--- src/rtl/mips_pkg.sv ---
// ----------------------------------------------------------------------------
// mips_pkg -- shared constants and types for the instruction-fetch stage.
//
// Contents:
//   INSTR_W           instruction / address width (32)
//   NOP_INSTR         encoding inserted into IF/ID as a bubble
//   PC_INCR           byte distance between sequential instructions (4)
//   DEFAULT_RESET_PC  default address of the first fetch after reset
//   COUNT_MAX         saturation value of the delivered-instruction counter
//   fetch_action_e    the single action the fetch stage takes on an edge
//   align_pc()        forces a byte address onto a word boundary
// ----------------------------------------------------------------------------
package mips_pkg;

  localparam int unsigned INSTR_W = 32;

  localparam logic [INSTR_W-1:0] NOP_INSTR        = 32'h0000_0000;
  localparam logic [INSTR_W-1:0] PC_INCR          = 32'd4;
  localparam logic [INSTR_W-1:0] DEFAULT_RESET_PC = 32'h0000_0000;
  localparam logic [INSTR_W-1:0] COUNT_MAX        = 32'hFFFF_FFFF;

  // Exactly one of these applies per edge, listed from highest priority down.
  typedef enum logic [2:0] {
    ACT_REDIRECT = 3'd0,  // taken branch/jump: load target, bubble IF/ID
    ACT_FLUSH    = 3'd1,  // squash the word being captured, PC held
    ACT_HOLD     = 3'd2,  // hazard stall: everything frozen
    ACT_WAIT     = 3'd3,  // memory not ready: PC held, bubble IF/ID
    ACT_FETCH    = 3'd4   // capture word, advance PC
  } fetch_action_e;

  // Instructions are word aligned; the two low address bits are dropped.
  function automatic logic [INSTR_W-1:0] align_pc(input logic [INSTR_W-1:0] addr);
    return {addr[INSTR_W-1:2], 2'b00};
  endfunction

endpackage

--- src/rtl/pc_register.sv ---
// ----------------------------------------------------------------------------
// pc_register -- 32-bit program counter.
//
// Ports:
//   clk      clock, rising edge
//   rst      asynchronous active-high reset, PC <= RESET_PC (word aligned)
//   load     load load_pc (aligned); has priority over advance
//   load_pc  target address for load
//   advance  PC <= PC + 4 (wraps modulo 2^32)
//   pc       current program counter
// With neither load nor advance asserted the PC holds.
// ----------------------------------------------------------------------------
module pc_register
  import mips_pkg::*;
#(
  parameter logic [31:0] RESET_PC = DEFAULT_RESET_PC
) (
  input  logic        clk,
  input  logic        rst,
  input  logic        load,
  input  logic [31:0] load_pc,
  input  logic        advance,
  output logic [31:0] pc
);

  logic [31:0] pc_reg;

  always_ff @(posedge clk or posedge rst) begin
    if (rst) begin
      pc_reg <= align_pc(RESET_PC);
    end else if (load) begin
      pc_reg <= align_pc(load_pc);
    end else if (advance) begin
      // 32-bit addition naturally wraps 0xFFFF_FFFC -> 0x0000_0000.
      pc_reg <= pc_reg + PC_INCR;
    end
  end

  assign pc = pc_reg;

endmodule

--- src/rtl/if_stage.sv ---
// ----------------------------------------------------------------------------
// if_stage -- instruction fetch stage with IF/ID pipeline register.
//
// Ports:
//   clk, rst           clock (rising edge), asynchronous active-high reset
//   stall              hold PC, IF/ID and fetch_count
//   flush              bubble IF/ID, PC held
//   redirect_valid/pc  load PC with the (aligned) target, bubble IF/ID
//   imem_addr          current PC (combinational)
//   imem_req           fetch request, high whenever not in reset
//   imem_rdata/ready   instruction word and its same-cycle handshake
//   ifid_instruction   captured instruction (NOP when bubble)
//   ifid_pc4           PC+4 of the captured instruction (0 when bubble)
//   ifid_valid         IF/ID holds a real instruction
//   fetch_count        saturating count of instructions delivered to IF/ID
// ----------------------------------------------------------------------------
module if_stage
  import mips_pkg::*;
#(
  parameter logic [31:0] RESET_PC = DEFAULT_RESET_PC
) (
  input  logic        clk,
  input  logic        rst,
  input  logic        stall,
  input  logic        flush,
  input  logic        redirect_valid,
  input  logic [31:0] redirect_pc,
  output logic [31:0] imem_addr,
  output logic        imem_req,
  input  logic [31:0] imem_rdata,
  input  logic        imem_ready,
  output logic [31:0] ifid_instruction,
  output logic [31:0] ifid_pc4,
  output logic        ifid_valid,
  output logic [31:0] fetch_count
);

  fetch_action_e action;
  logic [31:0]   pc;
  logic [31:0]   pc_plus4;

  logic [31:0]   ifid_instruction_reg;
  logic [31:0]   ifid_pc4_reg;
  logic          ifid_valid_reg;
  logic [31:0]   fetch_count_reg;

  // Resolve the per-edge priority into one action so the PC and the IF/ID
  // register can never disagree about what happened on this edge.
  always_comb begin
    action = ACT_FETCH;
    if (redirect_valid) begin
      action = ACT_REDIRECT;
    end else if (flush) begin
      action = ACT_FLUSH;
    end else if (stall) begin
      action = ACT_HOLD;
    end else if (!imem_ready) begin
      action = ACT_WAIT;
    end
  end

  assign pc_plus4 = pc + PC_INCR;

  pc_register #(
    .RESET_PC (RESET_PC)
  ) u_pc_register (
    .clk     (clk),
    .rst     (rst),
    .load    (action == ACT_REDIRECT),
    .load_pc (redirect_pc),
    .advance (action == ACT_FETCH),
    .pc      (pc)
  );

  always_ff @(posedge clk or posedge rst) begin
    if (rst) begin
      ifid_instruction_reg <= NOP_INSTR;
      ifid_pc4_reg         <= '0;
      ifid_valid_reg       <= 1'b0;
      fetch_count_reg      <= '0;
    end else begin
      case (action)
        ACT_FETCH: begin
          ifid_instruction_reg <= imem_rdata;
          ifid_pc4_reg         <= pc_plus4;
          ifid_valid_reg       <= 1'b1;
          if (fetch_count_reg != COUNT_MAX) begin
            fetch_count_reg <= fetch_count_reg + 32'd1;
          end
        end
        ACT_HOLD: begin
          // Everything keeps its value for the stalled edge.
        end
        default: begin
          // Redirect, flush and wait states all leave a bubble behind.
          ifid_instruction_reg <= NOP_INSTR;
          ifid_pc4_reg         <= '0;
          ifid_valid_reg       <= 1'b0;
        end
      endcase
    end
  end

  assign imem_addr        = pc;
  // Driven straight from rst so the request drops the moment reset asserts.
  assign imem_req         = ~rst;
  assign ifid_instruction = ifid_instruction_reg;
  assign ifid_pc4         = ifid_pc4_reg;
  assign ifid_valid       = ifid_valid_reg;
  assign fetch_count      = fetch_count_reg;

endmodule
--- config.mk ---
export PLATFORM = asap7
export DESIGN_NAME = if_stage
export DESIGN_NICKNAME = d
export VERILOG_FILES = /design/src/rtl/mips_pkg.sv /design/src/rtl/pc_register.sv /design/src/rtl/if_stage.sv
export SDC_FILE = /design/constraint.sdc
export NUM_CORES = 1
export LEC_CHECK = 0
export ABC_CLOCK_PERIOD_IN_PS = 690
export BUFFER_PORTS_ARGS = -buffer_cell BUFx4_ASAP7_75t_R
export CORE_AREA = 1 1 15.5 15.7
export CORNER = TC
export CTS_BUF_LIST = BUFx8_ASAP7_75t_R BUFx16f_ASAP7_75t_R
export CTS_CLUSTER_SIZE = 14
export DETAILED_ROUTE_END_ITERATION = 10
export DIE_AREA = 0 0 16.5 16.7
export PLACE_DENSITY = 0.79
export SETUP_SLACK_MARGIN = 20.0
export SLEW_MARGIN = 20
export SYNTH_ARGS = -nofsm -noshare
export SYNTH_HDL_FRONTEND = slang
export SYNTH_HIERARCHICAL = 1
export SYNTH_MINIMUM_KEEP_SIZE = 0
export SYNTH_SLANG_ARGS = --single-unit
--- constraint.sdc ---
# times in ps, capacitances in fF
create_clock -name clk -period 690 [get_ports clk]
set_input_delay 207 -clock clk [delete_from_list [all_inputs] [get_ports clk]]
set_output_delay 207 -clock clk [all_outputs]
set_load 0.5 [all_outputs]
==> results of run 1 <==
layout make-up:
| class | instances | share of cell area [%] |
|---|---|---|
| flip-flops and latches | 127 | 35.2 |
| multi-input cells | 378 | 33.4 |
| repair buffers | 206 | 15.7 |
| inverters | 138 | 4.44 |
| clock buffers | 19 | 4.13 |
| tie cells | 129 | 4.12 |
| well taps | 108 | 2.30 |
| clock inverters | 13 | 0.650 |
cell usage after synthesis (all sizes together):
| cell | number |
|---|---|
| AO21 | 18 |
| OA211 | 8 |
| AOI211 | 1 |
| XOR2 | 19 |
| NOR3 | 10 |
| NAND2 | 13 |
| TIEHI | 2 |
| AO22 | 3 |
| XNOR2 | 45 |
| NOR2 | 9 |
| AND4 | 16 |
| OA221 | 3 |
| OR3 | 19 |
| OAI21 | 11 |
| OA31 | 1 |
| OAI22 | 2 |
| TIELO | 1 |
| OA21 | 3 |
| AND5 | 8 |
| AND3 | 22 |
| OR5 | 15 |
| DFFASRHQN | 127 |
| OR2 | 10 |
| AO31 | 14 |
| INV | 138 |
| OR4 | 37 |
| OA22 | 1 |
| AO32 | 62 |
| BUF | 43 |
| AND2 | 28 |
cells by family after synthesis:
kind of cell / count (synthesis)
and+or+nand+nor: 187
buffers and inverters: 181
AOI/OAI and AO/OA: 127
DFF: 127
xor gates and xnor gates: 64
other: 3
layer usage:
metal	up-vias	GRT usage (%)	wire, um
M1	2876	-	-
M2	4345	24.7	841
M3	572	20.5	1170
M4	130	3.40	282
M5	0	3.78	110
M6	0	0	0
M7	-	0	0
power by group:
| group | total, mW | internal, mW | leakage (nW) | switching (mW) |
|---|---|---|---|---|
| Sequential | 0.172 | 0.160 | 20.3 | 0.0116 |
| Clock | 0.282 | 0.179 | 9.80 | 0.104 |
| Combinational | 0.0953 | 0.0511 | 78.9 | 0.0441 |
| Total | 0.549 | 0.390 | 109 | 0.159 |
path summary, 6_finish.rpt:
| path | from | endpoint | slack (ps) |
|---|---|---|---|
| worst min register to register | ifid_pc4[7] | ifid_pc4[7] | 58 |
| worst min-delay path | ifid_pc4[7] | ifid_pc4[7] | 58 |
| worst max register to register | u_pc_register/pc[2] | ifid_pc4[29] | 317 |
| min in group asynchronous | rst | ifid_instruction[29] | 155 |
| max in group asynchronous | rst | fetch_count[18] | 401 |
| worst max-delay path | stall | u_pc_register/pc[17] | 161 |
critical path, delay by kind of cell:
kind / cells / cell delay [ps]
buffers and inverters: 4 / 152
AOI/OAI and AO/OA: 1 / 28
and+or+nand+nor: 3 / 193
through the flow:
step / power, mW / area [um2] / std cells
6_report: 0.549 / 137 / 1118
2_1_floorplan: 0.231 / 109 / 815
5_1_grt: 0.565 / 137 / 1118
3_5_place_dp: 0.268 / 130 / 1084
3_3_place_gp: 0.266 / 129 / 1081
4_1_cts: 0.550 / 136 / 1116
==> impl_metrics.csv, run 1 <==
group,metric,value,unit
clocking,clk_pin_slew_worst_paths,11,ps
final_layout,synthToLayoutAreaGrowth,32.0,%
logic_synthesis,syn_area,104,um2
drt,ant_nets,0,
timing,period_share,76.7,%
timing,setup_viol,0,
logic_synthesis,synth_top_area_share,46.5,%
drt,vias_per_cell,7.09,
final_layout,multiInputGateArea,45.8,um2
final_layout,final_common_cell,"BUFx4",
logic_synthesis,synth_compound_area_share,15.9,%
floorplanning,initial_core_util,49.1,%
timing,tightest_slew,160,ps
worst_setup_path,worst-setup-path-type,"input port to register",
clocking,cts_buffers,17,
clocking,hold_buffers,0,
floorplanning,die-area,276,um2
logic_synthesis,ys_seq_area_share,46.5,%
final_layout,regArea,48.1,um2
timing,hold_violations,0,
drt,drc,0,
logic_synthesis,synth_area_per_cell,0.150,um2
timing,grt_setup_unrepaired,"no",
clocking,cts_tree,"built",
worst_setup_path,path_max_fanout,63,
floorplanning,num_rows,54,
clocking,cts-resized-gates,0,
drt,first_pass_iters,4,
timing,fin_tns_setup,0,ps
worst_setup_path,worstPathArrival,591,ps
worst_setup_path,worstSetupStartpointType,"input port",
timing,setup_ws,161,ps
timing,whs,57.6,ps
power_and_ir_drop,p_leak,109,nW
final_layout,n_antenna_cell,0,
logic_synthesis,synthAdderAreaFrac,0,%
logic_synthesis,yosysTopAreaCell,"DFFASRHQNx1",
placed_design,gp_congestion,0.570,
logic_synthesis,ys_ff_latch,127,
final_layout,drive_above_1_share,36.2,%
clocking,max-clock-path-buffers,2,
logic_synthesis,synth.area.top_cells,"DFFASRHQNx1 (46%), AO32x1 (7.0%), INVx1 (5.8%), XNOR2x2 (5.6%), OR4x1 (3.3%)",
floorplanning,core,211,um2
min_path,hp-class,"register to register",
timing,slew_headroom,49.8,%
drt,drt_iter0_drc,296,
drt,routedWlPerCell,2.15,um
placed_design,dp_hpwl,1780,um
placed_design,portBuffers,195,
logic_synthesis,synth_cells,689,
worst_setup_path,max_stage_delay,83,ps
floorplanning,die_h,16.7,um
floorplanning,die_w,16.5,um
status,status,"completed",
global_route,grt_first_pass_wirelength,3740,um
drt,wl,2400,um
logic_synthesis,synth_comb_area_leader,"simple AND/OR/NAND/NOR gates",
worst_setup_path,r2r_cells,6,
worst_setup_path,crit_chain,"BUFx4, OR4x1, BUFx3, INVx2, INVx1, OR3x1, OR5x1, OA221x2",
timing,max_freq,1890,MHz
final_layout,layout_common_cells,"BUFx4 (195), INVx1 (139), DFFASRHQNx1 (127), TIEHIx1 (127), AO32x1 (62)",
logic_synthesis,synthXorXnorAreaFrac,10.1,%
worst_setup_path,worstSetupEndpointType,"register",
clocking,clock_latency,76,ps
min_path,hold-path-cell-count,1,
timing,drv_slew,0,
logic_synthesis,synth-simple-area-share,18.1,%
global_route,grt_remaining_overflow,0,
clocking,htreeDepth,4,
worst_setup_path,critical_path.slowest_cell,"OR3x1",
timing,skew,5.98,ps
power_and_ir_drop,powerDensity,4020,nW/um2
job,cap_violations,0,
final_layout,layout.nets,1067,
clocking,cts.sinks,127,
floorplanning,ios,200,
power_and_ir_drop,peakVddDrop,1.99,mV
placed_design,post-place-ws,87.0,ps
final_layout,final_core_util,64.8,%
logic_synthesis,yosys_warnings,33,
global_route,track_usage,10.6,%
global_route,grt_pass1_vias,7195,
worst_setup_path,cp.required,752,ps
final_layout,num-fill-cells,1086,
logic_synthesis,synth.distinct_cells,37,
clocking,root_buffer,"BUFx8",
global_route,grt_max_degree,75,
timing,min_period,529,ps
drt,num_vias,7923,
clocking,post-cts-setup-buffer-count,0,
(Power assumes the default switching activity.)
==> run 2, diff against run 1 <==
--- a/config.mk
+++ b/config.mk
@@ -5,15 +5,16 @@
 export SDC_FILE = /design/constraint.sdc
 export NUM_CORES = 1
 export LEC_CHECK = 0
-export ABC_CLOCK_PERIOD_IN_PS = 690
+export ABC_AREA = 1
+export ABC_CLOCK_PERIOD_IN_PS = 515
 export BUFFER_PORTS_ARGS = -buffer_cell BUFx4_ASAP7_75t_R
-export CORE_AREA = 1 1 15.5 15.7
+export CORE_AREA = 1 1 15.7 15.9
 export CORNER = TC
 export CTS_BUF_LIST = BUFx8_ASAP7_75t_R BUFx16f_ASAP7_75t_R
 export CTS_CLUSTER_SIZE = 14
 export DETAILED_ROUTE_END_ITERATION = 10
-export DIE_AREA = 0 0 16.5 16.7
-export PLACE_DENSITY = 0.79
+export DIE_AREA = 0 0 16.7 16.9
+export PLACE_DENSITY = 0.81
 export SETUP_SLACK_MARGIN = 20.0
 export SLEW_MARGIN = 20
 export SYNTH_ARGS = -nofsm -noshare
==> constraint.sdc (replaced) <==
# times in ps, capacitances in fF
create_clock -name clk -period 515 [get_ports clk]
set_input_delay 154.5 -clock clk [delete_from_list [all_inputs] [get_ports clk]]
set_output_delay 154.5 -clock clk [all_outputs]
set_load 0.5 [all_outputs]
==> run 2 against run 1 <==
Worst setup slack got worse by 51 ps; synthesized cell count up 29%; worst hold slack lost 0.84 ps; synthesized area up 14%; register-to-register slack lost 160 ps; clock power up 38%; clock skew increased by 2.4 ps; sequential cell count unchanged; utilization rose by 6.7 points; critical path type is now register to primary output; largest cell class is now multi-input combinational cells; largest power group unchanged.
==> impl_metrics.csv, run 2 <==
group,metric,value,unit
floorplanning,die-area,282,um2
clocking,max-clock-path-buffers,2,
drt,dr.max_layer_used,"M5",
clocking,htreeDepth,4,
logic_synthesis,synth_cells,890,
power_and_ir_drop,peakVddDrop,2.88,mV
timing,hold_violations,0,
final_layout,num-fill-cells,1105,
logic_synthesis,synth.distinct_cells,34,
timing,grt_setup_unrepaired,"no",
worst_setup_path,cp.required,361,ps
worst_setup_path,worst-setup-path-type,"register to primary output",
clocking,cts.sinks,127,
clocking,root_buffer,"BUFx8",
worst_setup_path,critical_path.slowest_cell,"DFFASRHQNx1",
timing,setup_viol,0,
logic_synthesis,syn_area,118,um2
floorplanning,initial_core_util,55.4,%
logic_synthesis,yosysTopAreaCell,"DFFASRHQNx1",
placed_design,placed_area,146,um2
logic_synthesis,async_flop_share,100,%
drt,wl_m4,269,um
drt,first_pass_iters,4,
logic_synthesis,ys_ff_latch,127,
drt,ant_nets,0,
drt,wl_m2,916,um
global_route,track_usage,11.6,%
clocking,cts-resized-gates,0,
final_layout,final_common_cell,"BUFx4",
timing,drv_slew,0,
clocking,clock_latency,80,ps
worst_setup_path,path_max_fanout,8,
placed_design,portBuffers,195,
floorplanning,die_h,16.9,um
final_layout,layout.nets,1284,
worst_setup_path,max_stage_delay,76,ps
logic_synthesis,synth_top_area_share,40.8,%
drt,num_vias,8956,
timing,tightest_slew,199,ps
drt,wl,2690,um
power_and_ir_drop,powerDensity,5310,nW/um2
worst_setup_path,crit_family,"buffers and inverters",
final_layout,n_antenna_cell,0,
logic_synthesis,synth_most_common_cell,"INVx1",
status,status,"completed",
worst_setup_path,crit_chain,"INVx1, BUFx4",
final_layout,multiInputGateArea,59.9,um2
logic_synthesis,yosys_warnings,33,
logic_synthesis,synth_common_cells,"INVx1 (165), NOR2x1 (130), DFFASRHQNx1 (127), NAND2x1 (114), OAI21x1 (52)",
global_route,grt_remaining_overflow,0,
timing,min_period,405,ps
drt,vias_per_cell,6.71,
final_layout,regArea,48.1,um2
worst_setup_path,cp_num_buf_inv,2,
clocking,clk_pin_slew_worst_paths,13,ps
worst_setup_path,worstPathArrival,250,ps
power_and_ir_drop,p_leak,116,nW
final_layout,drive_above_1_share,26.7,%
timing,period_share,78.6,%
global_route,grt_pass1_vias,8381,
clocking,hold_buffers,0,
worst_setup_path,worstSetupStartpointType,"register",
drt,drt_iter0_drc,129,
logic_synthesis,synth.area.top_cells,"DFFASRHQNx1 (41%), NOR2x1 (9.6%), NAND2x1 (8.4%), INVx1 (6.1%), OAI21x1 (5.1%)",
timing,fin_tns_setup,0,ps
floorplanning,die_w,16.7,um
min_path,hp-class,"register to register",
drt,routedWlPerCell,2.01,um
floorplanning,num_rows,54,
clocking,cts_tree,"built",
logic_synthesis,synth_area_per_cell,0.133,um2
floorplanning,ios,200,
clocking,post-cts-setup-buffer-count,0,
drt,m3_length,1370,um
placed_design,gp_congestion,0.584,
timing,slew_headroom,37.9,%
final_layout,design_area,153,um2
final_layout,layout_common_cells,"BUFx4 (195), INVx1 (165), NOR2x1 (130), DFFASRHQNx1 (127), TIEHIx1 (127)",
clocking,cts_buffers,17,
drt,drc,0,
floorplanning,core,213,um2
global_route,grt_max_degree,60,
job,cap_violations,0,
global_route,grt_first_pass_wirelength,4190,um
worst_setup_path,worstSetupEndpointType,"primary output",
logic_synthesis,synthFlopType,"DFFASRHQNx1",
placed_design,dp_hpwl,2150,um
timing,max_freq,2470,MHz
timing,skew,8.35,ps
logic_synthesis,ys_seq_area_share,40.8,%
final_layout,synthToLayoutAreaGrowth,29.2,%
## run 2: cell types whose count changed after synthesis, moves of 16 or more
cell | before | now
NOR2x1 | 9 | 130
AO32x1 | 62 | 41
INVx1 | 138 | 165
NAND3x1 | 0 | 18
OR3x1 | 19 | 0
NAND2x1 | 13 | 114
XOR2x2 | 17 | 33
OAI21x1 | 11 | 52
OR4x1 | 34 | 1
AOI22x1 | 0 | 17
XNOR2x2 | 36 | 4
## run 2: area by class of cell
cell class	count	share of cell area (%)
tie	129	3.70
inverter	170	4.94
clock buffer	17	3.48
tap	108	2.06
clock inverter	15	1.06
sequential	127	31.5
timing repair buffer	209	14.0
multi-input combinational	560	39.2
## run 2: cells by family (layout without fill, tap and decap cells)
kind of cell	after synthesis	in the layout	share of synthesized area [%]
other	3	129	0.111
buffers and inverters	200	411	8.42
AND/OR/NAND/NOR	338	338	27.2
AO/OA/AOI/OAI	181	181	17.8
flip-flops	127	127	40.8
XOR/XNOR	41	41	5.62
## run 2: report_power, final
part	leakage (nW)	switching [mW]	internal (mW)
Combinational	86.9	0.0983	0.0844
Sequential	19.4	0.0248	0.214
Clock	10.1	0.155	0.234
## run 2: path summary, 6_finish.rpt
| path | from | end | slack [ps] | cells after the start |
|---|---|---|---|---|
| worst max-delay path | u_pc_register/pc[15] | imem_addr[15] | 110 | 2 |
| max in group asynchronous | rst | ifid_instruction[9] | 231 | 4 |
| worst min register to register | fetch_count[31] | fetch_count[31] | 57 | 1 |
| worst max register to register | fetch_count[13] | fetch_count[25] | 159 | 8 |
| worst min-delay path | fetch_count[31] | fetch_count[31] | 57 | 1 |
| min in group asynchronous | rst | u_pc_register/pc[11] | 112 | 2 |
## run 2: through the flow
stage	cells	worst slack (ps)	power (mW)	util, %	hold WS, ps
2_1_floorplan	1016	61.1	0.362	-	53.7
3_3_place_gp	1301	61.2	0.422	68.2	55.5
3_5_place_dp	1303	57.7	0.425	68.3	56.7
4_1_cts	1335	113	0.813	71.5	56.4
5_1_grt	1335	105	0.834	71.5	57.0
6_report	1335	110	0.811	71.5	56.8
## run 2: worst register-to-register path, stage by stage, from the launching register on
cell	delay [ps]
DFFASRHQNx1	72
NOR2x1	36
NAND2x1	23
NOR2x1	21
NAND2x2	15
OAI21x1	63
BUFx6f	48
NOR2x1	21
XOR2x2	34
## run 2: metal layers
metal,vias to the layer above,global-route usage (%)
M2,4831,25.1
M3,612,24.3
M6,0,0
M7,-,0
M4,149,3.46
M1,3364,-
M5,0,3.64
==> run 3, diff against run 2 <==
--- a/config.mk
+++ b/config.mk
@@ -6,7 +6,7 @@
 export NUM_CORES = 1
 export LEC_CHECK = 0
 export ABC_AREA = 1
-export ABC_CLOCK_PERIOD_IN_PS = 515
+export ABC_CLOCK_PERIOD_IN_PS = 380
 export BUFFER_PORTS_ARGS = -buffer_cell BUFx4_ASAP7_75t_R
 export CORE_AREA = 1 1 15.7 15.9
 export CORNER = TC
==> constraint.sdc (replaced) <==
# times in ps, capacitances in fF
create_clock -name clk -period 380 [get_ports clk]
set_input_delay 114 -clock clk [delete_from_list [all_inputs] [get_ports clk]]
set_output_delay 114 -clock clk [all_outputs]
set_load 0.5 [all_outputs]
==> run 3 against run 2 <==
Final cell count grew 0.15%; clock skew decreased by 2.0 ps; via count shrank 0.40%; register-to-register slack lost 99 ps; routed wire length decreased by 0.19%; critical path depth did not move; count of clock-buffer cells in the layout is the same; largest cell class unchanged; die area did not move; critical endpoint is now imem_addr[24]; worst setup slack got worse by 83 ps.
==> impl_metrics.csv, run 3 (same netlist as run 2, synthesis figures left out) <==
group,metric,value,unit
floorplanning,ios,200,
drt,ant_nets,0,
placed_design,portBuffers,195,
worst_setup_path,cp.required,266,ps
power_and_ir_drop,p_leak,117,nW
clocking,max-clock-path-buffers,2,
drt,routedWlPerCell,2.01,um
timing,grt_setup_unrepaired,"no",
worst_setup_path,worstSetupEndpointType,"primary output",
worst_setup_path,cp_num_buf_inv,2,
final_layout,n_antenna_cell,0,
job,cap_violations,0,
timing,whs,55.4,ps
drt,drt_iter0_drc,189,
final_layout,synthToLayoutAreaGrowth,29.7,%
timing,setup_viol,0,
drt,first_pass_iters,4,
power_and_ir_drop,powerDensity,7160,nW/um2
status,status,"completed",
drt,num_vias,8920,
worst_setup_path,path_max_fanout,7,
worst_setup_path,worst-setup-path-type,"register to primary output",
power_and_ir_drop,finalPower,1.10,mW
final_layout,drive_above_1_share,27.7,%
timing,period_share,92.9,%
floorplanning,core,213,um2
placed_design,gp_congestion,0.586,
clocking,clk_pin_slew_worst_paths,13,ps
drt,vias_per_cell,6.67,
timing,fin_tns_setup,0,ps
clocking,cts_buffers,17,
timing,skew,6.33,ps
clocking,hold_buffers,0,
timing,hold_violations,0,
global_route,grt_max_degree,98,
global_route,grt_remaining_overflow,0,
floorplanning,die-area,282,um2
worst_setup_path,worstReg2RegStart,"u_pc_register/pc[3]",
min_path,hold_start,"fetch_count[31]",
clocking,cts.sinks,127,
worst_setup_path,startpoint,"u_pc_register/pc[24]",
min_path,hp-class,"register to register",
floorplanning,die_w,16.7,um
drt,drc,0,
final_layout,num-fill-cells,1135,
clocking,htreeDepth,4,
floorplanning,initial_core_util,55.4,%
final_layout,layout_common_cells,"BUFx4 (195), INVx1 (154), NOR2x1 (130), DFFASRHQNx1 (127), TIEHIx1 (127)",
timing,min_period,353,ps
global_route,track_usage,11.7,%
clocking,cts_tree,"built",
drt,wl,2680,um
worst_setup_path,max_stage_delay,72,ps
clocking,root_buffer,"BUFx8",
timing,slew_headroom,46.7,%
floorplanning,num_rows,54,
worst_setup_path,crit_family,"buffers and inverters",
final_layout,final_common_cell,"BUFx4",
timing,tightest_slew,171,ps
worst_setup_path,worstSetupStartpointType,"register",
worst_setup_path,crit_chain,"INVx1, BUFx4",
clocking,post-cts-setup-buffer-count,0,
final_layout,layout.nets,1287,
global_route,grt_pass1_vias,8439,
worst_setup_path,worstPathArrival,239,ps
clocking,clock_latency,78,ps
timing,drv_slew,0,
placed_design,dp_hpwl,2110,um
power_and_ir_drop,peakVddDrop,3.58,mV
worst_setup_path,critical_path.slowest_cell,"DFFASRHQNx1",
global_route,grt_first_pass_wirelength,4260,um
floorplanning,die_h,16.9,um
timing,max_freq,2830,MHz
-- run 3: metal layers --
metal	GRT usage [%]	vias to the layer above	wire (um)
M7	0	-	0
M6	0	0	0
M2	25.4	4806	895
M5	3.59	0	140
M4	3.24	147	269
M1	-	3369	-
M3	24.8	598	1380
-- run 3: power breakdown --
group / internal, mW / switching [mW] / total (mW) / leakage [nW]
combinational: 0.115 / 0.133 / 0.248 / 87.7
clock: 0.317 / 0.208 / 0.525 / 10.1
sequential: 0.290 / 0.0345 / 0.324 / 19.4
-- run 3: final timing paths --
kind | endpoint | slack, ps | depth (start not counted)
worst max-delay path | imem_addr[24] | 27 | 2
worst min-delay path | fetch_count[31] | 55 | 1
worst max register to register | ifid_pc4[24] | 60 | 7
worst min register to register | fetch_count[31] | 55 | 1
max in group asynchronous | ifid_pc4[28] | 231 | 3
min in group asynchronous | u_pc_register/pc[3] | 79 | 3
-- run 3: layout make-up --
class                   instances  area, um2  area share, %
tie cells                     129       5.64           3.68
multi-input cells             560       59.9           39.1
well taps                     108       3.15           2.06
flip-flops and latches        127       48.1           31.4
clock buffers                  17       5.31           3.46
inverters                     170       7.70           5.02
clock inverters                14       1.78           1.16
repair buffers                212       21.6           14.1
-- run 3: through the flow --
step / instances / util [%] / setup slack, ps / cell area, um2
final: 1337 / 71.8 / 26.8 / 153
after global routing: 1337 / 71.8 / 20.6 / 153
after CTS: 1337 / 71.8 / 20.3 / 153
after detailed placement: 1306 / 68.4 / 28.4 / 146
after global placement: 1306 / 68.4 / 29.8 / 146
after floorplan: 1016 / - / 21.7 / 124
-- run 3: worst reg2reg max path: cells and delay by family (launching register included) --
| family | cells | stage delay [ps] |
|---|---|---|
| AOI/OAI and AO/OA | 1 | 16 |
| buffers and inverters | 1 | 32 |
| DFF | 1 | 75 |
| and+or+nand+nor | 5 | 176 |
-- run 3: what timing repair did --
item | in CTS | in global routing
endpoints found under the setup margin | 4 | 6
endpoints found under the hold margin | 0 | 0
gates resized for setup | 4 | 6
